`src/rtl/sync_rx_if.sv`:
```
// sync_rx_if: serial stream in, assembled words and status out
// master: drives q_in/sync_in, observes results; slave: the receiver
interface sync_rx_if #(parameter int WIDTH = 8);
  logic q_in, sync_in;
  logic [WIDTH-1:0] data_out;
  logic data_valid, locked, sync_err, bit_err;
  modport master(output q_in, sync_in, input data_out, data_valid, locked, sync_err, bit_err);
  modport slave(input q_in, sync_in, output data_out, data_valid, locked, sync_err, bit_err);
endinterface

```
`src/rtl/sync_rx.sv`:
```
// sync_rx: locks to a periodic sync strobe, samples q_in on each strobe and assembles LSB-first words
// Ports: clk; reset (async, active-low); rx (sync_rx_if.slave): q_in, sync_in in; data_out, data_valid, locked, sync_err, bit_err out
module sync_rx #(
  parameter int WIDTH = 8,
  parameter int PERIOD = 3,
  parameter int LOCK_CNT = 2,
  parameter bit CHECK_ALT = 1
) (
  input logic clk,
  input logic reset,
  sync_rx_if.slave rx
);
  localparam int GW = $clog2(PERIOD + 1);
  localparam int CW = $clog2(LOCK_CNT + 1);
  localparam int BW = $clog2(WIDTH);
  localparam logic [GW-1:0] PER = GW'(PERIOD);
  localparam logic [CW-1:0] LCK = CW'(LOCK_CNT);
  localparam logic [BW-1:0] LAST = BW'(WIDTH - 1);
  typedef enum logic [1:0] {HUNT, ACQ, LOCK} state_t;
  state_t state, state_n;
  logic [GW-1:0] gap, gap_n;
  logic [CW-1:0] good, good_n;
  logic [BW-1:0] bcnt, bcnt_n;
  logic [WIDTH-1:0] sh, sh_n, dout, dout_n;
  logic prev, prev_n, hp, hp_n, dv, dv_n, se, se_n, be, be_n;
  logic on_time, early, late;
  always_comb begin
    on_time = rx.sync_in && gap == PER;
    early = rx.sync_in && gap < PER;
    late = !rx.sync_in && gap == PER;
    state_n = state;
    gap_n = gap == PER ? gap : gap + 1'b1;
    good_n = good;
    bcnt_n = bcnt;
    sh_n = sh;
    dout_n = dout;
    prev_n = prev;
    hp_n = hp;
    dv_n = 1'b0;
    se_n = 1'b0;
    be_n = 1'b0;
    case (state)
      HUNT: if (rx.sync_in) begin
        state_n = ACQ;
        good_n = CW'(1);
        gap_n = GW'(1);
      end
      ACQ: if (rx.sync_in) begin
        gap_n = GW'(1);
        good_n = on_time ? good + 1'b1 : CW'(1);
        state_n = on_time && good + 1'b1 == LCK ? LOCK : ACQ;
      end else if (late) state_n = HUNT;
      LOCK: if (on_time) begin
        gap_n = GW'(1);
        sh_n = {rx.q_in, sh[WIDTH-1:1]};
        bcnt_n = bcnt == LAST ? '0 : bcnt + 1'b1;
        dv_n = bcnt == LAST;
        dout_n = bcnt == LAST ? sh_n : dout;
        // hp gates the check so the first sample after lock is never flagged
        be_n = CHECK_ALT && hp && rx.q_in == prev;
        prev_n = rx.q_in;
        hp_n = 1'b1;
      end else if (early || late) begin
        state_n = HUNT;
        se_n = 1'b1;
        bcnt_n = '0;
        sh_n = '0;
        hp_n = 1'b0;
      end
      default: state_n = HUNT;
    endcase
  end
  always_ff @(posedge clk or negedge reset)
    if (!reset) begin
      state <= HUNT;
      gap <= '0;
      good <= '0;
      bcnt <= '0;
      sh <= '0;
      dout <= '0;
      prev <= 1'b0;
      hp <= 1'b0;
      dv <= 1'b0;
      se <= 1'b0;
      be <= 1'b0;
    end else begin
      state <= state_n;
      gap <= gap_n;
      good <= good_n;
      bcnt <= bcnt_n;
      sh <= sh_n;
      dout <= dout_n;
      prev <= prev_n;
      hp <= hp_n;
      dv <= dv_n;
      se <= se_n;
      be <= be_n;
    end
  assign rx.data_out = dout;
  assign rx.data_valid = dv;
  assign rx.locked = state == LOCK;
  assign rx.sync_err = se;
  assign rx.bit_err = be;
endmodule

```
`src/flat_wrapper.sv`:
```
// flat-port wrapper written by rule: the top's interface ports become plain ports
module sync_rx_flat 
#(
  parameter int WIDTH = 8,
  parameter int PERIOD = 3,
  parameter int LOCK_CNT = 2,
  parameter bit CHECK_ALT = 1
)
  (clk, reset, rx_q_in, rx_sync_in, rx_data_out, rx_data_valid, rx_locked, rx_sync_err, rx_bit_err);
  sync_rx_if #(.WIDTH(WIDTH)) rx_i ();
  input logic clk;
  input logic reset;
  input wire logic [$bits(rx_i.q_in)-1:0] rx_q_in;
  input wire logic [$bits(rx_i.sync_in)-1:0] rx_sync_in;
  output wire logic [$bits(rx_i.data_out)-1:0] rx_data_out;
  output wire logic [$bits(rx_i.data_valid)-1:0] rx_data_valid;
  output wire logic [$bits(rx_i.locked)-1:0] rx_locked;
  output wire logic [$bits(rx_i.sync_err)-1:0] rx_sync_err;
  output wire logic [$bits(rx_i.bit_err)-1:0] rx_bit_err;
  assign rx_i.q_in = rx_q_in;
  assign rx_i.sync_in = rx_sync_in;
  assign rx_data_out = rx_i.data_out;
  assign rx_data_valid = rx_i.data_valid;
  assign rx_locked = rx_i.locked;
  assign rx_sync_err = rx_i.sync_err;
  assign rx_bit_err = rx_i.bit_err;
  sync_rx #(.WIDTH(WIDTH), .PERIOD(PERIOD), .LOCK_CNT(LOCK_CNT), .CHECK_ALT(CHECK_ALT)) u_core (.clk(clk), .reset(reset), .rx(rx_i));
endmodule
```
`config.mk`:
```
export PLATFORM = asap7
export DESIGN_NAME = sync_rx_flat
export DESIGN_NICKNAME = d
export VERILOG_FILES = /design/src/rtl/sync_rx_if.sv /design/src/rtl/sync_rx.sv /design/src/flat_wrapper.sv
export SDC_FILE = /design/constraint.sdc
export NUM_CORES = 1
export LEC_CHECK = 0
export ABC_CLOCK_PERIOD_IN_PS = 1060
export BUFFER_PORTS_ARGS = -buffer_cell BUFx4_ASAP7_75t_R
export CAP_MARGIN = 40
export CORE_MARGIN = 2
export CORE_UTILIZATION = 62
export CORNER = WC
export CTS_BUF_LIST = BUFx16f_ASAP7_75t_R
export DETAILED_ROUTE_END_ITERATION = 12
export HOLD_SLACK_MARGIN = 3.0
export PLACE_DENSITY = 0.88
export SYNTH_ARGS = -nofsm -noshare
export SYNTH_HDL_FRONTEND = slang
export SYNTH_SLANG_ARGS = --single-unit
```
`constraint.sdc`:
```
# times in ps, capacitances in fF
create_clock -name clk -period 1060 [get_ports clk]
set_input_delay 0 -clock clk [delete_from_list [all_inputs] [get_ports clk]]
set_output_delay 0 -clock clk [all_outputs]
set_load 5 [all_outputs]
```
==> out/results.env, run 1 <==
MAX-CAP-VIOLATIONS=0
POST_CTS_RESIZED=0
REGTOREGSETUPSLACK_PS=580
TIMING.HOLD.WORST_PATH_DEPTH=3
FINALCRITPERIODSHARE=0.4527
POSTSYNTHAREAPERCELL_UM2=0.1643
WL_M3_UM=165
DIODES=0
FINALWIRELENGTH_UM=317
FLOORPLAN.DIE.WIDTH_UM=9.686
YOSYS_WARNINGS=1
CRITICAL_PATH_ARRIVAL_PS=523
TOP_LEVEL_PORTS=16
NUMBER_OF_CELL_ROWS=20
WIRE_LENGTH_OF_THE_FIRST_GLOBAL_ROUTING_PASS_UM=533
CLOCK_PATH_BUFFERS=2
CP.REQUIRED_PS=1103
STATIC-LEAKAGE-POWER_uW=0.2496
CTS_TREE='done'
CTS_ROOT_BUFFER='BUFx16f_ASAP7_75t_R'
WORSTPATHCELLLIST='INVx1 -> OR5x1 -> NOR2x2 -> OA21x2'
WORST_SLEW_PIN_SLEW_PS=262.3
YOSYS.AREA.TOP_TYPE='DFFASRHQNx1_ASAP7_75t_R'
FLOORPLAN.INITIALDENSITY=0.6610
SYN_AREA_UM2=20.05
HOLD_VIOLATIONS=0
CORE_UM2=30.33
SEQ_AREA_FRAC_SYNTH=0.5484
MIN_PERIOD_PS=479.9
HTREEDEPTH=2
CRIT_BUF_INV=1
CP-START-KIND='flip-flop'
CPMAXSTAGEDELAYCELL='OR5x1_ASAP7_75t_R'
TRITONCTS.NUM_BUFFERS=5
SETUP_VIOL_COUNT_FINAL=0
YOSYS_REGISTER_BITS=29
WORSTPATHMAXFANOUT=18
HPWLAFTERDP_UM=227.6
RSZ0062_AT_GRT='false'
FINCLKSKEW_PS=2.527
SYN-INSTANCE-COUNT=122
DRTPASS1ITERATIONS=2
WORSTSETUPSTARTPOINT='u_core.state[0]'
SYNTH.DISTINCT_CELLS=29
FIN_TNS_SETUP_PS=0
PLACE.PORT_BUFFERS=15
DETAIL-ROUTE-ANTENNA-NETS=0
NNETSFINAL=172
CRITPATHMAXSTAGEDELAY_PS=144
CTS.SINKS=29
CLK-INSERTION-DELAY-LATE_PS=54
END_KIND='flip-flop'
SLEW_HEADROOM=0.1802
VIA_COUNT=1250
INITIALDRTVIOLATIONCOUNT=42
PWR_DENSITY_CELL_nW_PER_UM2=4114
DRIVE_ABOVE_1_SHARE=0.2619
CRITICAL-PATH-TOP-DELAY-FAMILY='simple AND/OR/NAND/NOR gates'
FINAL_MAX_SLEW_VIOL_COUNT=0
GRT_MAX_DEGREE=30
SYN2LAYOUT_AREA_GROWTH_PCT=23.79
SYNTH_TOP_AREA_SHARE=0.5484
AVGROUTEDWIREPERCELL_UM=1.524
FILLCELLCOUNT=116
DESIGN.DIE.AREA_UM2=93.82
RANKING_OF_SYNTHESIZED_CELLS_BY_AREA='DFFASRHQNx1_ASAP7_75t_R 55%, OA21x2_ASAP7_75t_R 5.6%, OAI22x1_ASAP7_75t_R 5.1%'
OVERFLOW=0
FINALWEIGHTEDCONGESTION=0.5017
LAYOUT.CELL_AREA.NON_FILLER_UM2=24.82
FIRST_GLOBAL_VIAS=1158
MIN-DELAY-START='rx_sync_in'
TIMING_WORST_SETUP_PATH_TYPE='flip-flop to flip-flop'
M4ROUTEDLENGTH_UM=29
POSTPLACECELLAREA_UM2=22.82
DIE_Y_UM=9.686
CLK_PIN_SLEW_PS=13
M2_ROUTED_LENGTH_UM=111
MAX_FREQ_MHz=2084
VDD.IR_DROP.WORST_mV=2.894
R2R.WORST_PATH.CELLS=4
GROUTE.USAGE.OVERALL=0.04525
CP.DEPTH=4
DRT_DRC_VIOLATIONS_LEFT=0
RR_STARTPOINT='u_core.state[0]'
VIA_PER_INST=6.010
OUTCOME='finished, final reports clean'
HOLDCRITPATHCLASS='input pin to flip-flop'
kinds of logic after synthesis:
| logic type | after synthesis | share of synthesized area |
|---|---|---|
| xor gates and xnor gates | 2 | 0.01600 |
| other | 1 | 0.002182 |
| and+or+nand+nor | 21 | 0.09964 |
| DFF | 29 | 0.5484 |
| buffers and inverters | 31 | 0.1113 |
| AOI/OAI and AO/OA | 38 | 0.2225 |
state kept, by name (all words and copies together), names as in the netlist:
register / flops
u_core.bcnt: 3
u_core.gap: 2
u_core.good: 2
u_core.hp: 1
u_core.prev: 1
u_core.rx.bit_err: 1
u_core.rx.data_out: 8
u_core.rx.data_valid: 1
u_core.rx.sync_err: 1
u_core.sh: 7
u_core.state: 2
per-layer routing:
metal	part of all wire	vias to the layer above	global-route usage
M7	0	-	0
M2	0.35	698	0.08964
M1	-	467	-
M6	0	0	0
M5	0.035	0	0.01709
M4	0.091	17	0.02664
M3	0.52	68	0.08874
through the flow:
step	setup WS, ps	hold WS [ps]	instances	util	total power [uW]
finish	580.1	10.44	208	0.8183	102.1
global route	559.0	11.38	208	0.8183	104.9
CTS	581.8	9.855	208	0.8183	102.0
detailed placement	584.2	27.22	197	0.7524	65.38
global placement	600.0	26.27	197	0.7524	64.75
floorplan	686.3	-28.25	150	-	63.29
cells in the mapped netlist:
library cell	n
NOR2x1_ASAP7_75t_R	3
OA21x2_ASAP7_75t_R	11
BUFx6f_ASAP7_75t_R	2
TIEHIx1_ASAP7_75t_R	1
AO22x1_ASAP7_75t_R	1
AND2x2_ASAP7_75t_R	2
OR3x1_ASAP7_75t_R	4
AOI211x1_ASAP7_75t_R	1
INVx2_ASAP7_75t_R	1
XNOR2x2_ASAP7_75t_R	2
OAI22x1_ASAP7_75t_R	7
OA211x2_ASAP7_75t_R	1
BUFx12f_ASAP7_75t_R	2
INVx5_ASAP7_75t_R	1
OAI21x1_ASAP7_75t_R	2
AOI21x1_ASAP7_75t_R	7
INVx1_ASAP7_75t_R	21
AOI22x1_ASAP7_75t_R	1
AND3x1_ASAP7_75t_R	1
OR5x1_ASAP7_75t_R	2
NAND2x1_ASAP7_75t_R	5
OR4x1_ASAP7_75t_R	1
AO32x1_ASAP7_75t_R	3
AO21x1_ASAP7_75t_R	4
DFFASRHQNx1_ASAP7_75t_R	29
NOR2x2_ASAP7_75t_R	1
BUFx2_ASAP7_75t_R	3
BUFx4f_ASAP7_75t_R	1
AND4x1_ASAP7_75t_R	2
timing repair:
action,CTS,global route
setup buffers,0,0
hold endpoints to repair,32,0
hold buffers,4,0
cell usage in the layout (no fill, tap or decap), types with 3 or more instances in the layout:
| cell type | instances |
|---|---|
| DFFASRHQNx1_ASAP7_75t_R | 29 |
| AO32x1_ASAP7_75t_R | 3 |
| OA21x2_ASAP7_75t_R | 11 |
| INVx1_ASAP7_75t_R | 22 |
| TIEHIx1_ASAP7_75t_R | 29 |
| AOI21x1_ASAP7_75t_R | 7 |
| BUFx2_ASAP7_75t_R | 4 |
| BUFx16f_ASAP7_75t_R | 5 |
| BUFx4_ASAP7_75t_R | 15 |
| NAND2x1_ASAP7_75t_R | 5 |
| OAI22x1_ASAP7_75t_R | 7 |
| OR3x1_ASAP7_75t_R | 4 |
| AO21x1_ASAP7_75t_R | 4 |
| NOR2x1_ASAP7_75t_R | 3 |
worst min-delay path, stage by stage:
cell	delay, ps
BUFx2_ASAP7_75t_R	19
BUFx4_ASAP7_75t_R	43
AOI22x1_ASAP7_75t_R	20
area by class of cell:
cell class | instances | area [um2] | area share
flip-flops and latches | 29 | 10.99 | 0.4430
multi-input cells | 61 | 6.780 | 0.2732
repair buffers | 19 | 1.823 | 0.07344
clock buffers | 5 | 1.604 | 0.06463
tie cells | 29 | 1.268 | 0.05112
well taps | 40 | 1.166 | 0.04700
inverters | 23 | 1.079 | 0.04348
clock inverters | 2 | 0.1021 | 0.004113
where the power goes:
group	switching, uW	internal, uW
clock network	10.4	25.6
registers	8.95	33.6
logic	12.4	10.8
path summary, 6_finish.rpt:
path,end
setup / recovery,u_core.rx.data_out[7]
hold / removal,u_core.gap[1]
setup reg to reg,u_core.rx.data_out[7]
hold reg to reg,u_core.hp
max in group asynchronous,u_core.state[1]
min in group asynchronous,u_core.rx.data_out[6]
No activity file was read; power rests on OpenSTA's default activity.
==> run 2, diff against run 1 <==
Settings changed: ABC_CLOCK_PERIOD_IN_PS 1060 to 430, CORE_UTILIZATION 62 to 52, PLACE_DENSITY 0.88 to 0.79.
Clock period 1060 ps to 430 ps, I/O delays scaled along.
==> out/results.env, run 2 (synthesis results as in run 1) <==
OUTCOME='finished, final reports clean'  # unchanged
FIN_TNS_SETUP_PS=0  # unchanged
SLEW_HEADROOM=0.3987  # was 0.1802
HOLD_VIOLATIONS=0  # unchanged
POWER.SEQUENTIAL.FRACTION=0.402  # was 0.418
INITIALDRTVIOLATIONCOUNT=37  # was 42
HOLDCRITPATHCLASS='input pin to flip-flop'  # unchanged
CLOCK_PATH_BUFFERS=2  # unchanged
CRITICAL-PATH-TOP-DELAY-FAMILY='flip-flops'  # was simple AND/OR/NAND/NOR gates
WORSTPATHMAXFANOUT=17  # was 18
DPL_WORST_SLACK_PS=63.16  # was 584.2 ps
TIMING.HOLD.WORST_PATH_DEPTH=3  # unchanged
VIA_COUNT=1274  # was 1250
DIE_Y_UM=10.21  # was 9.686 um
RSZ0062_AT_GRT='false'  # unchanged
MULTI_INPUT_AREA_UM2=6.780  # unchanged
FINALWIRELENGTH_UM=333  # was 317 um
END_KIND='flip-flop'  # unchanged
HPWLAFTERDP_UM=241.8  # was 227.6 um
OVERFLOW=0  # unchanged
DESIGN.DIE.AREA_UM2=104.2  # was 93.82 um2
PWR-SHARE-CLK=0.350  # was 0.353
CPMAXSTAGEDELAYCELL='DFFASRHQNx1_ASAP7_75t_R'  # was OR5x1_ASAP7_75t_R
WIRE_LENGTH_OF_THE_FIRST_GLOBAL_ROUTING_PASS_UM=544  # was 533 um
CP-START-KIND='flip-flop'  # unchanged
SW_FRAC_OF_TOTAL=0.3102  # was 0.3112
SYN2LAYOUT_AREA_GROWTH_PCT=26.26  # was 23.79%
WORST_SLEW_PIN_SLEW_PS=192.4  # was 262.3 ps
GRT_MAX_DEGREE=30  # unchanged
VIA_PER_INST=5.871  # was 6.010
FINCLKSKEW_PS=2.470  # was 2.527 ps
FLOORPLAN.DIE.WIDTH_UM=10.21  # was 9.686 um
HTREEDEPTH=2  # unchanged
CTS.SINKS=29  # unchanged
PLACE.PORT_BUFFERS=15  # unchanged
FINAL_MAX_SLEW_VIOL_COUNT=0  # unchanged
CRIT_BUF_INV=1  # unchanged
CORE_UM2=36.57  # was 30.33 um2
POST_CTS_RESIZED=0  # unchanged
FILLCELLCOUNT=183  # was 116
STATIC-LEAKAGE-POWER_uW=0.2561  # was 0.2496 uW
FINALCRITPERIODSHARE=0.8563  # was 0.4527
FINALWEIGHTEDCONGESTION=0.4911  # was 0.5017
FIRST_GLOBAL_VIAS=1163  # was 1158
SETUP_VIOL_COUNT_FINAL=0  # unchanged
GROUTE.USAGE.OVERALL=0.04223  # was 0.04525
MAX-CAP-VIOLATIONS=0  # unchanged
DRT_DRC_VIOLATIONS_LEFT=0  # unchanged
PWR-SHARE-COMB=0.248  # was 0.229
DIODES=0  # unchanged
P_SW_uW=78.95  # was 31.78 uW
DETAIL-ROUTE-ANTENNA-NETS=0  # unchanged
PWR_DENSITY_CELL_nW_PER_UM2=10050  # was 4114 nW/um2
AVGROUTEDWIREPERCELL_UM=1.535  # was 1.524 um
SETUP_WS_PS=61.77  # was 580.1 ps
VDD.IR_DROP.WORST_mV=3.368  # was 2.894 mV
LARGEST_REG_FLOPS=8  # unchanged
MAX_FREQ_MHz=2716  # was 2084 MHz
TOP_LEVEL_PORTS=16  # unchanged
NNETSFINAL=177  # was 172
CP.DEPTH=4  # unchanged
CLK-INSERTION-DELAY-LATE_PS=54  # about the same
WORSTPATHCELLLIST='OR5x1 -> BUFx3 -> OA21x2 -> AOI21x1'  # was INVx1 -> OR5x1 -> NOR2x2 -> OA21x2
DRIVE_ABOVE_1_SHARE=0.2832  # was 0.2619
FLOORPLAN.INITIALDENSITY=0.5482  # was 0.6610
CP.REQUIRED_PS=448  # was 1103 ps
CTS_TREE='done'  # unchanged
LAYOUT.CELLS.NON_FILLER=217  # was 208
TIMING_WORST_SETUP_PATH_TYPE='flip-flop to flip-flop'  # unchanged
NUMBER_OF_CELL_ROWS=22  # was 20
CTS_ROOT_BUFFER='BUFx16f_ASAP7_75t_R'  # unchanged
INTERNAL_DISSIPATION_uW=175.3  # was 70.07 uW
MIN_PERIOD_PS=368.2  # was 479.9 ps
CLK_PIN_SLEW_PS=13  # about the same
NUMPLACEDINSTANCES=206  # was 197
REGISTER_AREA_UM2=10.99  # unchanged
CRITPATHMAXSTAGEDELAY_PS=108  # was 144 ps
TRITONCTS.NUM_BUFFERS=5  # unchanged
R2R.WORST_PATH.CELLS=4  # unchanged
LAYOUT_COMMON_CELLS='29 x DFFASRHQNx1_ASAP7_75t_R, 29 x TIEHIx1_ASAP7_75t_R, 22 x INVx1_ASAP7_75t_R'  # unchanged
DRTPASS1ITERATIONS=3  # was 2
CRITICAL_PATH_ARRIVAL_PS=386  # was 523 ps
## run 2: what timing repair did
action	4_1_cts	5_1_grt
endpoints found under the hold margin	32	0
hold buffers	4	0
setup buffers	0	0
## run 2: per-stage QoR
stage	util	instance area (um2)	hold WS, ps	total power (uW)
after global routing	0.6922	25.31	12.57	262.3
after floorplan	-	21.27	-28.25	155.7
after global placement	0.6376	23.31	27.47	162.9
final	0.6922	25.31	13.63	254.5
after CTS	0.6922	25.31	10.98	254.9
after detailed placement	0.6376	23.31	28.02	164.8
## run 2: power groups by stage
stage               registers [uW]  clock network [uW]  logic, uW
finish                         102                89.1       63.1
global route                   104                92.6       66.1
CTS                            102                89.9       63.0
detailed placement             103                   0       62.1
global placement               102                   0       60.9
floorplan                      103                   0       53.1
## run 2: worst reg2reg max path, stage by stage, from the launching register on
cell and delay (ps):
DFFASRHQNx1_ASAP7_75t_R 108, OR5x1_ASAP7_75t_R 93, BUFx3_ASAP7_75t_R 63, OA21x2_ASAP7_75t_R 51, AOI21x1_ASAP7_75t_R 19
## run 2: final cells by class
| cell class | instances | share of cell area |
|---|---|---|
| Clock inverter | 2 | 0.004032 |
| Clock buffer | 5 | 0.06336 |
| Sequential cell | 29 | 0.4343 |
| Tie cell | 29 | 0.05012 |
| Inverter | 23 | 0.04263 |
| Timing Repair Buffer | 24 | 0.08698 |
| Multi-Input combinational cell | 61 | 0.2679 |
| Tap cell | 44 | 0.05069 |
## run 2: metal layers
| layer | share of wire | vias up | wire length, um | track usage |
|---|---|---|---|---|
| M3 | 0.53 | 52 | 176 | 0.08050 |
| M1 | - | 477 | - | - |
| M2 | 0.35 | 731 | 115 | 0.08573 |
| M6 | 0 | 0 | 0 | 0 |
| M5 | 0.030 | 0 | 10 | 0.01800 |
| M7 | 0 | - | 0 | 0 |
| M4 | 0.093 | 14 | 31 | 0.02345 |
## run 2: worst paths after layout
| check | slack [ps] | start | endpoint |
|---|---|---|---|
| max in group asynchronous | 351 | reset | u_core.state[1] |
| max | 62 | u_core.gap[0] | u_core.rx.data_out[1] |
| min | 14 | rx_sync_in | u_core.gap[1] |
| min reg2reg | 86 | u_core.hp | u_core.hp |
| min in group asynchronous | 40 | reset | u_core.sh[2] |
| max reg2reg | 62 | u_core.gap[0] | u_core.rx.data_out[1] |
==> run 3, diff against run 2 <==
Settings changed: ABC_CLOCK_PERIOD_IN_PS 430 to 370, CORE_UTILIZATION 52 to 58, PLACE_DENSITY 0.79 to 0.83.
Clock period 430 ps to 370 ps, I/O delays scaled along.
==> out/results.env, run 3 (synthesis results as in run 1) <==
WORST_SLEW_PIN_SLEW_PS=189.5  # was 192.4 ps
FLOORPLAN.DIE.WIDTH_UM=9.879  # was 10.21 um
OVERFLOW=0  # unchanged
DRT_DRC_VIOLATIONS_LEFT=0  # unchanged
PWR_DENSITY_CELL_nW_PER_UM2=11640  # was 10050 nW/um2
STATIC-LEAKAGE-POWER_uW=0.2672  # was 0.2561 uW
FINALCRITPERIODSHARE=0.9522  # was 0.8563
POWER.SEQUENTIAL.FRACTION=0.384  # was 0.402
P_SW_uW=92.86  # was 78.95 uW
OUTCOME='finished, final reports clean'  # unchanged
DESIGN.DIE.AREA_UM2=97.59  # was 104.2 um2
PLACE.PORT_BUFFERS=15  # unchanged
LAYOUT_COMMON_CELLS='29 x DFFASRHQNx1_ASAP7_75t_R, 29 x TIEHIx1_ASAP7_75t_R, 22 x INVx1_ASAP7_75t_R'  # unchanged
CTS_TREE='done'  # unchanged
NNETSFINAL=185  # was 177
HOLDCRITPATHCLASS='input pin to flip-flop'  # unchanged
INITIALDRTVIOLATIONCOUNT=28  # was 37
CP.REQUIRED_PS=389  # was 448 ps
REGTOREGSETUPSLACK_PS=18  # was 62 ps
HTREEDEPTH=2  # unchanged
DETAIL-ROUTE-ANTENNA-NETS=0  # unchanged
VIA_COUNT=1264  # was 1274
POST-ROUTE-UTIL=0.7899  # was 0.6922
SETUP_VIOL_COUNT_FINAL=0  # unchanged
NUMBER_OF_CELL_ROWS=21  # was 22
MIN_PERIOD_PS=352.3  # was 368.2 ps
RR_ENDPOINT='u_core.rx.data_out[1]'  # unchanged
END_KIND='flip-flop'  # unchanged
CLK-INSERTION-DELAY-LATE_PS=54  # about the same
FINCLKSKEW_PS=2.910  # was 2.470 ps
GROUTE.USAGE.OVERALL=0.04424  # was 0.04223
PWR-SHARE-CLK=0.344  # was 0.350
INTERNAL_DISSIPATION_uW=208.0  # was 175.3 uW
TOP_LEVEL_PORTS=16  # unchanged
CTS_ROOT_BUFFER='BUFx16f_ASAP7_75t_R'  # unchanged
FINALWEIGHTEDCONGESTION=0.5363  # was 0.4911
RR_STARTPOINT='u_core.gap[1]'  # was u_core.gap[0]
HOLD_VIOLATIONS=0  # unchanged
FILLCELLCOUNT=161  # was 183
MAX_FREQ_MHz=2838  # was 2716 MHz
LARGEST_REG_FLOPS=8  # unchanged
PWR-SHARE-COMB=0.272  # was 0.248
POST_CTS_RESIZED=0  # unchanged
P_TOTAL_uW=301.1  # was 254.5 uW
WORSTPATHMAXFANOUT=8  # was 17
FINAL_MAX_SLEW_VIOL_COUNT=0  # unchanged
CTSHOLDBUFFERS=4  # unchanged
RSZ0062_AT_GRT='false'  # unchanged
WIRE_LENGTH_OF_THE_FIRST_GLOBAL_ROUTING_PASS_UM=552  # was 544 um
DRTPASS1ITERATIONS=3  # unchanged
FINALWIRELENGTH_UM=331  # was 333 um
FLOORPLAN.INITIALDENSITY=0.6119  # was 0.5482
R2R.WORST_PATH.CELLS=4  # unchanged
CRITICAL_PATH_ARRIVAL_PS=372  # was 386 ps
TRITONCTS.NUM_BUFFERS=5  # unchanged
VDD.IR_DROP.WORST_mV=8.526  # was 3.368 mV
CLOCK_PATH_BUFFERS=2  # unchanged
SYN2LAYOUT_AREA_GROWTH_PCT=29.09  # was 26.26%
VIA_PER_INST=5.668  # was 5.871
GRT_MAX_DEGREE=30  # unchanged
DIE_Y_UM=9.879  # was 10.21 um
CORE_UM2=32.76  # was 36.57 um2
MAX-CAP-VIOLATIONS=0  # unchanged
CTS_SETUP_BUFFERS=0  # unchanged
DIODES=0  # unchanged
CTS.SINKS=29  # unchanged
DRIVE_ABOVE_1_SHARE=0.3204  # was 0.2832
WORSTSETUPSTARTPOINT='u_core.gap[1]'  # was u_core.gap[0]
SW_FRAC_OF_TOTAL=0.3084  # was 0.3102
SETUP.WORST_PATH.END='u_core.rx.data_out[1]'  # unchanged
CP-START-KIND='flip-flop'  # unchanged
TIMING_WORST_SETUP_PATH_TYPE='flip-flop to flip-flop'  # unchanged
FIRST_GLOBAL_VIAS=1170  # was 1163
HPWLAFTERDP_UM=256.1  # was 241.8 um
AVGROUTEDWIREPERCELL_UM=1.484  # was 1.535 um
FIN_TNS_SETUP_PS=0  # unchanged
SLEW_HEADROOM=0.4078  # was 0.3987
CLK_PIN_SLEW_PS=13  # about the same
run 3: cell count changes in the layout (fill, tap and decap cells not counted):
cell and delta:
NOR2x1_ASAP7_75t_R -1, BUFx2_ASAP7_75t_R +9, NOR2x2_ASAP7_75t_R +1, BUFx3_ASAP7_75t_R -1
run 3: power by group through the flow:
stage | Sequential, uW | Combinational, uW | Clock (uW)
floorplan | 120 | 62.0 | 0
global placement | 116 | 79.9 | 0
detailed placement | 117 | 80.8 | 0
CTS | 116 | 81.8 | 104
global route | 117 | 86.1 | 108
finish | 116 | 81.8 | 104
run 3: stage by stage:
| stage | worst slack, ps | area (um2) | cells | hold slack, ps |
|---|---|---|---|---|
| 2_1_floorplan | 0.1793 | 21.33 | 150 | -28.25 |
| 3_3_place_gp | 26.37 | 23.88 | 212 | 27.06 |
| 3_5_place_dp | 14.97 | 23.88 | 212 | 27.19 |
| 4_1_cts | 15.04 | 25.88 | 223 | 11.84 |
| 5_1_grt | 7.115 | 25.88 | 223 | 12.41 |
| 6_report | 17.69 | 25.88 | 223 | 12.33 |
run 3: worst max-delay path, cell delays in order (launching register included):
cell and delay (ps):
DFFASRHQNx1_ASAP7_75t_R 90, OR5x1_ASAP7_75t_R 100, BUFx2_ASAP7_75t_R 61, OA21x2_ASAP7_75t_R 45, AOI21x1_ASAP7_75t_R 20
run 3: worst min path at each step:
| stage | slack [ps] | cells past startpoint | endpoint | startpoint |
|---|---|---|---|---|
| floorplan | -28 | 0 | u_core.bcnt[0] | reset |
| global placement | 27 | 1 | u_core.rx.data_valid | reset |
| detailed placement | 27 | 1 | u_core.rx.data_valid | reset |
| CTS | 12 | 3 | u_core.gap[1] | rx_sync_in |
| global route | 12 | 3 | u_core.gap[1] | rx_sync_in |
| finish | 12 | 3 | u_core.gap[1] | rx_sync_in |
run 3: layout make-up:
| type | count | area (um2) | share of cell area |
|---|---|---|---|
| Clock inverter | 2 | 0.1021 | 0.003944 |
| Clock buffer | 5 | 1.604 | 0.06197 |
| Inverter | 23 | 1.079 | 0.04169 |
| Tie cell | 29 | 1.268 | 0.04901 |
| Timing Repair Buffer | 32 | 2.770 | 0.1070 |
| Multi-Input combinational cell | 61 | 6.838 | 0.2642 |
| Tap cell | 42 | 1.225 | 0.04732 |
| Sequential cell | 29 | 10.99 | 0.4248 |
run 3: layer usage:
metal	track usage	routed length, um
M4	0.02172	26
M5	0.01667	9
M3	0.08736	174
M6	0	0
M2	0.09088	119
M7	0	0
